## config.mk

```make
export PLATFORM = asap7
export DESIGN_NAME = spi_xfer_ctrl
export DESIGN_NICKNAME = d
export VERILOG_FILES = /design/src/rtl/spi_ctrl_pkg.sv /design/src/rtl/spi_req_arb.sv /design/src/rtl/spi_xfer_ctrl.sv
export SDC_FILE = /design/constraint.sdc
export NUM_CORES = 1
export LEC_CHECK = 0
export BUFFER_PORTS_ARGS = -buffer_cell BUFx4_ASAP7_75t_R
export CAP_MARGIN = 15
export CORE_AREA = 1 1 8.5 8.7
export CORNER = BC
export CTS_CLUSTER_SIZE = 24
export DETAILED_ROUTE_END_ITERATION = 6
export DIE_AREA = 0 0 9.5 9.7
export GPL_TIMING_DRIVEN = 0
export PLACE_DENSITY = 0.86
export SYNTH_ARGS = -nofsm -noshare
export SYNTH_HDL_FRONTEND = slang
export SYNTH_HIERARCHICAL = 1
export SYNTH_MINIMUM_KEEP_SIZE = 0
export SYNTH_SLANG_ARGS = --single-unit
```

## constraint.sdc

```tcl
# times in ps, capacitances in fF
create_clock -name clock_in -period 490 [get_ports clock_in]
set_input_delay 24.5 -clock clock_in [delete_from_list [all_inputs] [get_ports clock_in]]
set_output_delay 24.5 -clock clock_in [all_outputs]
set_load 1 [all_outputs]
```

## src/rtl/spi_ctrl_pkg.sv

```systemverilog
// Shared constants for the SPI transaction sequencer: FSM encoding, requester count,
// default engine timing.
package spi_ctrl_pkg;

  localparam int NREQ          = 2;
  localparam int SHIFT_CYC_DEF = 8;
  localparam int GAP_CYC_DEF   = 1;

  typedef logic [2:0] state_t;

  localparam state_t ST_IDLE    = 3'd0;
  localparam state_t ST_SETUP   = 3'd1;
  localparam state_t ST_LOAD    = 3'd2;
  localparam state_t ST_SHIFT   = 3'd3;
  localparam state_t ST_UNLOAD  = 3'd4;
  localparam state_t ST_CAPTURE = 3'd5;
  localparam state_t ST_GAP     = 3'd6;
  localparam state_t ST_END     = 3'd7;

endpackage

```

## src/rtl/spi_req_arb.sv

```systemverilog
// Two-requester grant logic. SPI_RR_ARB_EN selects round-robin with a last-granted
// register; otherwise requester 0 has fixed priority.
module spi_req_arb
  import spi_ctrl_pkg::*;
(
`ifdef SPI_RR_ARB_EN
  input  logic            clk_i,
  input  logic            rst_ni,
  input  logic            take_i,
`endif
  input  logic [NREQ-1:0] req_i,
  output logic [NREQ-1:0] win_o
);

`ifdef SPI_RR_ARB_EN
  // Reset value 1 so requester 0 wins the first contested round.
  logic last_q;

  always_comb begin
    win_o = 2'b00;
    if (&req_i)        win_o = last_q ? 2'b01 : 2'b10;
    else if (req_i[0]) win_o = 2'b01;
    else if (req_i[1]) win_o = 2'b10;
  end

  always_ff @(posedge clk_i or negedge rst_ni) begin
    if (!rst_ni)               last_q <= 1'b1;
    else if (take_i && |req_i) last_q <= win_o[1];
  end
`else
  always_comb begin
    win_o = 2'b00;
    if (req_i[0])      win_o = 2'b01;
    else if (req_i[1]) win_o = 2'b10;
  end
`endif

endmodule

```

## src/rtl/spi_xfer_ctrl.sv

```systemverilog
// Burst sequencer/arbiter in front of a byte-wide SPI shift engine. All strobes are
// registered. Optional macro SPI_RR_ARB_EN enables round-robin arbitration.
module spi_xfer_ctrl
  import spi_ctrl_pkg::*;
#(
  parameter int LEN_W     = 4,
  parameter int SHIFT_CYC = SHIFT_CYC_DEF,
  parameter int GAP_CYC   = GAP_CYC_DEF
) (
  input  logic                 clock_in,
  input  logic                 reset_n,
  input  logic [NREQ-1:0]      req,
  input  logic [2*LEN_W-1:0]   req_len,
  input  logic [15:0]          tx_data,
  output logic [NREQ-1:0]      gnt,
  output logic [NREQ-1:0]      tx_ack,
  output logic [7:0]           rx_data,
  output logic [NREQ-1:0]      rx_valid,
  output logic [NREQ-1:0]      done,
  output logic                 busy,
  output logic                 cs_n,
  output logic                 shf_load,
  output logic [7:0]           shf_txdata,
  output logic                 shf_unload,
  input  logic [7:0]           shf_rxdata
);

  localparam int CYC_MAX = (SHIFT_CYC > GAP_CYC) ? SHIFT_CYC : GAP_CYC;
  localparam int CYC_W   = (CYC_MAX > 1) ? $clog2(CYC_MAX) : 1;
  localparam logic [CYC_W-1:0] SHIFT_LAST = CYC_W'(SHIFT_CYC - 1);
  localparam logic [CYC_W-1:0] GAP_LAST   = CYC_W'((GAP_CYC > 0) ? GAP_CYC - 1 : 0);

  state_t            state_q, state_d;
  logic [NREQ-1:0]   gnt_q, gnt_d;
  logic [NREQ-1:0]   tx_ack_q, tx_ack_d;
  logic [NREQ-1:0]   rx_valid_q, rx_valid_d;
  logic [NREQ-1:0]   done_q, done_d;
  logic [7:0]        rx_data_q, rx_data_d;
  logic [7:0]        txd_q, txd_d;
  logic              busy_q, busy_d;
  logic              cs_n_q, cs_n_d;
  logic              load_q, load_d;
  logic              unload_q, unload_d;
  logic [LEN_W-1:0]  byte_q, byte_d;
  logic [CYC_W-1:0]  cyc_q, cyc_d;
  logic [NREQ-1:0]   win;
  logic              go_load;

  spi_req_arb u_arb (
`ifdef SPI_RR_ARB_EN
    .clk_i  (clock_in),
    .rst_ni (reset_n),
    .take_i (state_q == ST_IDLE),
`endif
    .req_i  (req),
    .win_o  (win)
  );

  always_comb begin
    state_d    = state_q;
    gnt_d      = gnt_q;
    cs_n_d     = cs_n_q;
    byte_d     = byte_q;
    cyc_d      = cyc_q;
    rx_data_d  = rx_data_q;
    txd_d      = txd_q;
    load_d     = 1'b0;
    unload_d   = 1'b0;
    tx_ack_d   = '0;
    rx_valid_d = '0;
    done_d     = '0;
    go_load    = 1'b0;

    case (state_q)
      ST_IDLE: if (|req) begin
        gnt_d   = win;
        byte_d  = win[1] ? req_len[2*LEN_W-1:LEN_W] : req_len[LEN_W-1:0];
        cs_n_d  = 1'b0;
        state_d = ST_SETUP;
      end
      ST_SETUP: go_load = 1'b1;
      ST_LOAD: begin
        cyc_d   = '0;
        state_d = ST_SHIFT;
      end
      ST_SHIFT: begin
        if (cyc_q == SHIFT_LAST) begin
          unload_d = 1'b1;
          state_d  = ST_UNLOAD;
        end else begin
          cyc_d = cyc_q + CYC_W'(1);
        end
      end
      ST_UNLOAD: begin
        rx_data_d  = shf_rxdata;
        rx_valid_d = gnt_q;
        state_d    = ST_CAPTURE;
      end
      ST_CAPTURE: begin
        if (byte_q == '0) begin
          done_d  = gnt_q;
          gnt_d   = '0;
          cs_n_d  = 1'b1;
          state_d = ST_END;
        end else begin
          byte_d = byte_q - LEN_W'(1);
          if (GAP_CYC > 0) begin
            cyc_d   = '0;
            state_d = ST_GAP;
          end else begin
            go_load = 1'b1;
          end
        end
      end
      ST_GAP: begin
        if (cyc_q == GAP_LAST) go_load = 1'b1;
        else                   cyc_d   = cyc_q + CYC_W'(1);
      end
      ST_END: state_d = ST_IDLE;
      default: state_d = ST_IDLE;
    endcase

    // Load strobe, tx byte and its ack are registered on entry to LOAD.
    if (go_load) begin
      state_d  = ST_LOAD;
      load_d   = 1'b1;
      txd_d    = gnt_q[1] ? tx_data[15:8] : tx_data[7:0];
      tx_ack_d = gnt_q;
    end

    busy_d = (state_d != ST_IDLE);
  end

  always_ff @(posedge clock_in or negedge reset_n) begin
    if (!reset_n) begin
      state_q    <= ST_IDLE;
      gnt_q      <= '0;
      tx_ack_q   <= '0;
      rx_valid_q <= '0;
      done_q     <= '0;
      rx_data_q  <= '0;
      txd_q      <= '0;
      busy_q     <= 1'b0;
      cs_n_q     <= 1'b1;
      load_q     <= 1'b0;
      unload_q   <= 1'b0;
      byte_q     <= '0;
      cyc_q      <= '0;
    end else begin
      state_q    <= state_d;
      gnt_q      <= gnt_d;
      tx_ack_q   <= tx_ack_d;
      rx_valid_q <= rx_valid_d;
      done_q     <= done_d;
      rx_data_q  <= rx_data_d;
      txd_q      <= txd_d;
      busy_q     <= busy_d;
      cs_n_q     <= cs_n_d;
      load_q     <= load_d;
      unload_q   <= unload_d;
      byte_q     <= byte_d;
      cyc_q      <= cyc_d;
    end
  end

  assign gnt        = gnt_q;
  assign tx_ack     = tx_ack_q;
  assign rx_valid   = rx_valid_q;
  assign done       = done_q;
  assign rx_data    = rx_data_q;
  assign busy       = busy_q;
  assign cs_n       = cs_n_q;
  assign shf_load   = load_q;
  assign shf_txdata = txd_q;
  assign shf_unload = unload_q;

endmodule

```

[Yosys cells after proc, flatten, opt, wreduce, memory -nomap -nowiden]
Cells that the tools add are included.
Operators by class
  add/subtract/negate cells: 2
  equal/unequal tests: 13
  mux-type cells: 31
  reductions and logical operators: 10
Operators by type and width (number)
  $mux W3: 6
  $pmux W3 S6: 1
  $mux W2: 8
  $eq A3 B3 Y1 const B: 5
  $mux W4: 3
  $pmux W3 S4: 1
  $ne A2 B2 Y1 const B: 5
  $mux W8: 1
  $pmux W4 S2: 1
  $mux W1: 7
  $eq A3 B2 Y1 const B: 2
  $logic_not A3 Y1: 2
  $reduce_and A3 Y1: 2
  $logic_not A4 Y1: 1
  $pmux W1 S2: 2
  $pmux W2 S2: 1
  $reduce_and A4 Y1: 1
  $reduce_bool A4 Y1: 1
  $sub A4 B1 Y4 const B: 1
  $add A3 B1 Y3 const B: 1
  $eq A3 B1 Y1 const B: 1
  $reduce_bool A3 Y1: 1
  $reduce_bool A2 Y1: 1
  $reduce_or A2 Y1: 1
Word-level totals
  register bits after elaboration: 38
  output and inout port bits: 28

[Depth between registers and ports, before layout]
Gate-level depths: netlist (run 1).
  depth after elaboration: 5
  depth in mapped cells: 6
  gate-level depth less buffers: 6

[By module]
Netlist (run 1), hierarchy kept.
Modules (own cells, without submodules)
  spi_xfer_ctrl: times used 1, cells each 212, area each 29.816 µm², sequential area each 14.405 µm²
  spi_req_arb: times used 1, cells each 3, area each 0.277 µm², sequential area each 0.000 µm²

[Worst setup path before layout (run 1)]
No wires, ideal clock.
  path kind: register -> register
  start: register cyc_q[0]
  end: register tx_ack_q[0], in the netlist tx_ack[0]
  library setup time: 14.6 ps
  arrival time: 154.9 ps
  path slack: 320.5 ps
  cell stages (with the launch flop): 6
  path buffers: 2
  clock period less this slack: 169.5 ps
  cell sequence: DFFASRHQNx1 AND4x1 AO22x1 BUFx6f BUFx12f AND2x2
Between the ends
  word-level cells in the longest chain between the ends: 4
RTL lines
  start: declaration: line spi_xfer_ctrl.sv:45  | logic [CYC_W-1:0] cyc_q, cyc_d;
  start signal: assignment: line spi_xfer_ctrl.sv:162  | cyc_q <= cyc_d;
  $logic_not A3 Y1: line spi_xfer_ctrl.sv:116  | if (cyc_q == GAP_LAST) go_load = 1'b1;
  $mux W1: line spi_xfer_ctrl.sv:116
  $pmux W1 S2: line spi_xfer_ctrl.sv:74  | case (state_q)
  named net go_load: line spi_xfer_ctrl.sv:47  | logic go_load;
  $mux W2: line spi_xfer_ctrl.sv:124  | if (go_load) begin
  named net tx_ack_d[0]: line spi_xfer_ctrl.sv:35  | logic [NREQ-1:0] tx_ack_q, tx_ack_d;
  end signal: assignment: line spi_xfer_ctrl.sv:152  | tx_ack_q <= tx_ack_d;
  end: declaration: line spi_xfer_ctrl.sv:35
The timed path passes the listed nets, and every way through them passes these cells.
A chain may end at the register's enable or synchronous reset.

[Worst setup path after layout (run 1)]
  start: register gnt_q[1], in the netlist gnt[1]
  end: output gnt[1]
RTL lines
  start: declaration: line spi_xfer_ctrl.sv:34  | logic [NREQ-1:0] gnt_q, gnt_d;
  start signal: assignment: line spi_xfer_ctrl.sv:151  | gnt_q <= gnt_d;
  end: declaration: line spi_xfer_ctrl.sv:15  | output logic [NREQ-1:0] gnt,
No word-level cell between the ends.

==> results of run 1 <==
[metal layers]
layer,up-vias,global-route usage
M6,0,0
M5,0,0.0364
M7,-,0
M4,35,0.0284
M3,160,0.164
M1,883,-
M2,1230,0.178
[power groups by stage]
| stage | clock network, mW | logic [mW] | registers, mW |
|---|---|---|---|
| finish | 0.0830 | 0.271 | 0.202 |
| global route | 0.0862 | 0.283 | 0.205 |
| CTS | 0.0829 | 0.271 | 0.203 |
| detailed placement | 0 | 0.269 | 0.206 |
| global placement | 0 | 0.265 | 0.205 |
| floorplan | 0 | 0.192 | 0.201 |
[final timing paths]
| path | from | end | slack [ps] | depth (start not counted) |
|---|---|---|---|---|
| worst max register to register | cyc_q[0] | tx_ack[0] | 308 | 5 |
| worst min-delay path | reset_n | shf_load | 3 | 2 |
| min in group clock_in | shf_rxdata[3] | rx_data[3] | 12 | 3 |
| worst max-delay path | gnt[1] | gnt[1] | 289 | 3 |
| max in group asynchronous | reset_n | cs_n | 444 | 2 |
| worst min register to register | shf_txdata[2] | shf_txdata[2] | 38 | 1 |
[what timing repair did]
action,4_1_cts,5_1_grt
hold buffers,5,4
hold endpoints to repair,41,4
gates resized for setup,0,0
[Yosys cell counts]
| library cell | number |
|---|---|
| XOR2x2 | 1 |
| INVx1 | 38 |
| XNOR2x2 | 1 |
| AND4x1 | 2 |
| BUFx2 | 2 |
| BUFx3 | 5 |
| OA21x2 | 1 |
| NOR2x2 | 1 |
| OAI21x1 | 13 |
| AND2x2 | 21 |
| AO22x1 | 1 |
| AO32x1 | 4 |
| AO21x1 | 24 |
| AO221x1 | 3 |
| NAND2x1 | 14 |
| AOI21x1 | 2 |
| BUFx6f | 3 |
| DFFASRHQNx1 | 38 |
| OR3x1 | 2 |
| NOR3x1 | 1 |
| OR4x1 | 4 |
| AND3x1 | 6 |
| AND2x4 | 2 |
| NOR2x1 | 14 |
| OA211x2 | 4 |
| OR2x2 | 2 |
| NAND3x1 | 2 |
| INVx2 | 1 |
| AOI211x1 | 1 |
| BUFx12f | 1 |
| TIEHIx1 | 1 |
[state kept, by name, summed over array words and instances, names as in the netlist, 2 cells and up]
register and flops:
shf_txdata 8, byte_q 4, rx_data 8, state_q 3, tx_ack 2, done 2, cyc_q 3, gnt 2
rx_valid 2
[area by class of cell]
cell class              count  area share
flip-flops and latches     38       0.348
multi-input cells         126       0.306
repair buffers             72       0.171
inverters                  39      0.0416
tie cells                  38      0.0402
well taps                  56      0.0395
plain buffers              11      0.0310
clock buffers               7      0.0201
clock inverters             1     0.00176
[cells by family (layout without fill, tap and decap cells)]
logic type | after synthesis | count (layout)
buffers and inverters | 50 | 130
and+or+nand+nor | 71 | 71
DFF | 38 | 38
AOI/OAI and AO/OA | 53 | 53
other | 1 | 38
xor gates and xnor gates | 2 | 2
[stage by stage]
stage	std cells	total power, mW	utilization	hold WS [ps]
finish	388	0.556	0.734	3.29
global route	388	0.575	0.734	0.666
CTS	384	0.556	0.729	0.104
detailed placement	371	0.475	0.706	38.0
global placement	371	0.470	0.706	37.7
floorplan	252	0.392	-	-1.29
==> results by group, run 1 <==
Place
  – Post-Place Setup Slack: approximately 310 ps
  – GP Congestion: ~0.52
  – Dpl hpwl: ~450 microns
  – Placement-stage cell area: approximately 40 sq um
  – IO Port Bufs: 63

Timing
  – Final hold violation count: 0
  – Period utilization: 0.409
  – Max Freq: 4.99 GHz
  – Tmin final: about 200 ps
  – Final worst slack: between 200 and 300 ps
  – Max_slew headroom: 0.777
  – RSZ-0062 raised after global routing: no
  – Setup TNS: 0 ps
  – Setup Skew: 3.45 ps
  – Number of max-slew violations in the final report: 0
  – Final setup fails: 0
  – Slew @ Worst Pin: 71.4 ps

Die
  – Core box area: around 56 sq um
  – Die area: about 92 sq um
  – Die width: ~9.5 microns
  – # rows: 28
  – Starting Density: 0.534
  – I/O pin total: 64
  – Chip Height: between 9 and 10 microns

Power and ir drop
  – LEAKAGE: about 22 nW
  – Cell Pwr Density: roughly 13,000 nW/um^2
  – Max VDD drop: ~0.0028 V
  – Clock power share: 0.149
  – Combinational share of power: 0.487
  – Pint: ~0.36 mW
  – Switching power: 0.200 mW
  – Sequential Power Share: 0.364
  – Switching share of power: 0.359

Clock network
  – # H-tree levels: 2
  – CTS tree: built
  – Clock-pin slew on the worst setup and hold paths: 26 ps
  – CTS buffer count: 5
  – CTS Root Cell: BUFx2
  – Num Clock Sinks: 38
  – Max clock buf depth: 2
  – Postcts setup bufs: 0
  – Worst-Skew Late Latency: roughly 39 ps

Yosys
  – Seq cells post-synth: 38
  – Biggest area consumer among synthesized cells: DFFASRHQNx1
  – Ys Warns: 33
  – Sequential area share after synthesis: 0.479
  – Largest cells by area after synthesis: DFFASRHQNx1 48%, AO21x1 7.0%, AND2x2 6.1%
  – Cells after Synth: 215
  – Xor and xnor area share after synthesis: 0.0107
  – Simple-gate share of the synthesized area: 0.222
  – Largest family of logic cells by synthesized area: simple AND/OR/NAND/NOR gates
  – Synth top area share: 0.479
  – Post-synth cell types: 31
  – Adder-Cell Fraction of Synth Area: 0
  – Compound-Gate Fraction of Synth Area: 0.187
  – Synth Cell Area: between 30 and 40 sq um
  – Syn avg cell area: roughly 0.14 sq um

Cells and area
  – Multi-input logic area: approximately 13 sq um
  – Commonest non-fill, non-tap cell in the layout: BUFx4
  – P&R area growth vs syn: 37.4%
  – Design Area, Final: a little over 40 sq um
  – Fillers: 303
  – FF/Latch Area: around 14 sq um
  – Fin nets: approximately 370
  – Number of diodes: 0
  – Most frequent cells in the layout: 63 x BUFx4, 38 x INVx1, 38 x DFFASRHQNx1, 38 x TIEHIx1, 24 x AO21x1
  – Layout cell share with drive strength beyond 1: 0.377

Worst setup path
  – Buf/Inv on CP: 3
  – Crit-path max cell delay: between 60 and 70 ps
  – Critical path endpoint category: primary output
  – Crit path cell chain: INVx1 -> BUFx2 -> BUFx4
  – Type of the worst setup path: reg -> out
  – CP delay by family, top: buffers and inverters
  – Critical Path Start Type: flip-flop
  – Arr. time, crit path: about 180 ps
  – Worst endpoint required time: 466 ps
  – CP max-delay cell: DFFASRHQNx1
  – Crit-path max FO: 10

Worst hold path
  – Hold Crit Class: in -> async

Drt
  – DR vias: 2,308
  – DR vias/cell: between 5 and 6
  – Remaining DRCs: 0
  – M2 Wirelength: about 200 microns
  – DR iter-0 viols: 22
  – Drt wl/cell: 1.53 microns
  – M3 Wirelength: approximately 290 microns
  – Routed Wire Length: 592 microns
  – DRT antenna net count: 0
  – DR WL M4: about 60 microns
  – Highest metal used: M5
  – First-pass iteration count of the detailed router: 3

Global routing
  – Largest net degree at the start of global routing: 39
  – Gr usage total: 0.0828
  – Grt total ovfl: 0
  – Vias in the first global route: about 2,300
  – First-pass GRT wire length: roughly 1000 microns

Run
  – Total of max-cap violations: 0

Run status
  – Status: complete, no violations
No activity file was read; power rests on OpenSTA's default activity.
==> inputs of run 2 (changes only) <==
--- a/config.mk
+++ b/config.mk
@@ -5,15 +5,16 @@
 export SDC_FILE = /design/constraint.sdc
 export NUM_CORES = 1
 export LEC_CHECK = 0
+export ABC_AREA = 1
 export BUFFER_PORTS_ARGS = -buffer_cell BUFx4_ASAP7_75t_R
 export CAP_MARGIN = 15
-export CORE_AREA = 1 1 8.5 8.7
+export CORE_AREA = 1 1 8.9 9.1
 export CORNER = BC
 export CTS_CLUSTER_SIZE = 24
 export DETAILED_ROUTE_END_ITERATION = 6
-export DIE_AREA = 0 0 9.5 9.7
+export DIE_AREA = 0 0 9.9 10.1
 export GPL_TIMING_DRIVEN = 0
-export PLACE_DENSITY = 0.86
+export PLACE_DENSITY = 0.82
 export SYNTH_ARGS = -nofsm -noshare
 export SYNTH_HDL_FRONTEND = slang
 export SYNTH_HIERARCHICAL = 1
==> constraint.sdc (replaced) <==
# times in ps, capacitances in fF
create_clock -name clock_in -period 190 [get_ports clock_in]
set_input_delay 9.5 -clock clock_in [delete_from_list [all_inputs] [get_ports clock_in]]
set_output_delay 9.5 -clock clock_in [all_outputs]
set_load 1 [all_outputs]
==> run 2 against run 1 <==
Compared with the run above:
- area after synthesis up 7.2%
- via count increased by 5.2%
- synthesized cell count grew 7.0%
- clock power grew 89%
- critical endpoint is now byte_q[2]
- flip-flop and latch count unchanged
- largest power group is now sequential cells
- non-clock buffer count up 28
- clock skew grew 0.43 ps
==> results by group, run 2 <==
Global routing
  – First-pass GRT wire length: 1080 microns
  – Gr usage total: 0.0852
  – Largest net degree at the start of global routing: 38
  – Routing usage on M4: 0.0268
  – Grt total ovfl: 0
  – M3 Resource Use GR: 0.182
  – Vias in the first global route: roughly 2,300
  – GR peak layer: M3
  – Routing usage on M2: 0.175

Die
  – Chip Height: 10.1 microns
  – Die area: between 90 and 100 sq um
  – I/O pin total: 64
  – Starting Density: 0.526
  – # rows: 29
  – Die width: ~10 microns
  – Core box area: between 60 and 70 sq um

Power and ir drop
  – Cell Pwr Density: 10,500 nW/um^2
  – Max VDD drop: 0.00306 V
  – Pint: around 0.33 mW
  – Sequential Power Share: 0.464
  – Switching power: between 0.15 and 0.2 mW
  – Switching share of power: 0.320
  – Combinational share of power: 0.209
  – Clock power share: 0.327
  – LEAKAGE: 26.4 nW

Worst setup path
  – Worst r2r src: state_q[1]
  – Worst setup path endpoint: byte_q[2]
  – Type of the worst setup path: reg -> reg
  – Critical Path Start: state_q[1]
  – Worst endpoint required time: 217 ps
  – R2R depth: 8
  – Critical Path Start Type: flip-flop
  – Crit-path max FO: 7
  – Critical path endpoint category: flip-flop
  – Arr. time, crit path: 211 ps
  – RR Endpoint: byte_q[2]
  – FF-to-FF setup slack: 6 ps

Yosys
  – Top_reg_cell synth: DFFASRHQNx1
  – Synth cell count leaders: 38 x DFFASRHQNx1, 34 x INVx1, 30 x NOR2x1
  – Seq cells post-synth: 38
  – Synth Cell Area: ~32 sq um
  – Biggest area consumer among synthesized cells: DFFASRHQNx1
  – Cells after Synth: between 200 and 250
  – Post-synth cell types: 32
  – Top-count cell post-synth: DFFASRHQNx1
  – Ys Warns: 33
  – Synth top area share: 0.447
  – Syn avg cell area: 0.140 sq um
  – Largest cells by area after synthesis: DFFASRHQNx1 45%, NOR2x1 8.1%, AO21x1 6.8%
  – Sequential area share after synthesis: 0.447
  – Proportion of synthesized flip-flops having asynchronous set or reset: 1.00

Drt
  – First-pass iteration count of the detailed router: 3
  – DR vias: ~2,400
  – Remaining DRCs: 0
  – DR WL M4: 60 microns
  – M2 Wirelength: roughly 220 microns
  – Routed Wire Length: 652 microns
  – M3 Wirelength: approximately 330 microns
  – DR vias/cell: 5.60
  – DRT antenna net count: 0
  – DR iter-0 viols: 18
  – Drt wl/cell: ~1.5 microns

Timing
  – Max Freq: 5.44 GHz
  – Tmin final: approximately 180 ps
  – Number of max-slew violations in the final report: 0
  – Period utilization: 0.967
  – RSZ-0062 raised after global routing: no
  – Setup Skew: between 3 and 4 ps
  – Final setup fails: 0
  – Setup TNS: 0 ps
  – Slew @ Worst Pin: ~140 ps
  – Final hold violation count: 0
  – Max_slew headroom: 0.561

Worst hold path
  – Hold Crit Class: in -> reg
  – Hold Path Stages: 4

Clock network
  – # H-tree levels: 2
  – Clock-pin slew on the worst setup and hold paths: 29 ps
  – Worst-Skew Late Latency: 40 ps
  – Num Clock Sinks: 38
  – Max clock buf depth: 2
  – CTS tree: built
  – CTS Root Cell: BUFx2
  – CTS buffer count: 5

Cells and area
  – Fin nets: slightly above 400
  – Design Area, Final: 45.6 sq um
  – P&R area growth vs syn: 41.3%
  – Number of diodes: 0
  – Layout cell share with drive strength beyond 1: 0.441
  – Most frequent cells in the layout: 63 x BUFx4, 43 x BUFx2, 38 x DFFASRHQNx1, 38 x TIEHIx1, 34 x INVx1
  – Commonest non-fill, non-tap cell in the layout: BUFx4

Place
  – GP Congestion: about 0.53
  – IO Port Bufs: 63
  – Dpl hpwl: approximately 460 microns
  – Placement-stage cell area: approximately 42 sq um

Run status
  – Status: complete, no violations

Run
  – Total of max-cap violations: 0
[run 2: cell count changes after synthesis, sizes merged, moves of 3 or more]
cell / previous run / this run
OR4: 4 / 0
AND2: 23 / 18
NAND2: 14 / 18
AO32: 4 / 0
AOI21: 2 / 7
OA211: 4 / 1
AO221: 3 / 0
AND3: 6 / 2
AO21: 24 / 32
NOR2: 15 / 33
[run 2: repair_timing]
item / in CTS / in global routing
pin swaps: 2 / 0
setup buffers: 2 / 2
gates resized for setup: 1 / 1
hold buffers: 34 / 0
setup endpoints to repair: 10 / 2
endpoints found under the hold margin: 57 / 0
gates cloned: 0 / 0
[run 2: layer usage]
metal / vias up / part of all wire
M3: 174 / 0.51
M7: - / 0
M4: 41 / 0.092
M2: 1252 / 0.33
M1: 962 / -
M6: 0 / 0
M5: 0 / 0.061
[run 2: critical path: stages (launching register included)]
cell	delay (ps)
DFFASRHQNx1	53
BUFx12f	20
NAND2x1	16
NOR2x1	16
INVx2	16
NAND2x2	13
NAND2x2	16
NAND2x1	11
OAI21x1	6
[run 2: cells by family after synthesis]
kind of cell / synth area share
compound gates: 0.188
xor+xnor: 0.00497
buf+inv: 0.105
flops: 0.447
other cells: 0.00136
simple gates: 0.254
[run 2: how the worst min path moves through the flow]
stage | from | endpoint | slack (ps)
after CTS | req_len[0] | byte_q[0] | 0.3
after global routing | req_len[0] | byte_q[0] | 0.4
after floorplan | reset_n | cs_n | -16
after global placement | reset_n | byte_q[2] | 23
after detailed placement | reset_n | byte_q[2] | 23
final | req_len[0] | byte_q[0] | 2
[run 2: layout make-up]
type / instances / area, sq um
buffer: 10 / 1.28
clock buffer: 5 / 0.365
clock inverter: 3 / 0.248
fill: 318 / 15.7
inverter: 41 / 2.10
multi-input combinational: 140 / 14.5
sequential: 38 / 14.4
tap: 58 / 1.69
tie: 38 / 1.66
timing repair buffer: 101 / 9.32
[run 2: power groups by stage]
stage | logic [mW] | clock network [mW] | registers [mW]
floorplan | 0.0375 | 0 | 0.228
global placement | 0.0831 | 0 | 0.229
detailed placement | 0.0838 | 0 | 0.229
CTS | 0.0994 | 0.158 | 0.222
global route | 0.105 | 0.167 | 0.223
finish | 0.100 | 0.157 | 0.223
[run 2: stage by stage]
step                setup slack (ps)  total power, mW  cells  hold slack (ps)  utilization
floorplan                       12.4            0.266    267            -16.3            -
global placement                1.14            0.312    388             23.2        0.685
detailed placement            -0.726            0.313    388             23.4        0.685
CTS                             4.79            0.480    432            0.332        0.740
global route                    1.63            0.495    434            0.424        0.743
finish                          6.25            0.480    434             1.82        0.743
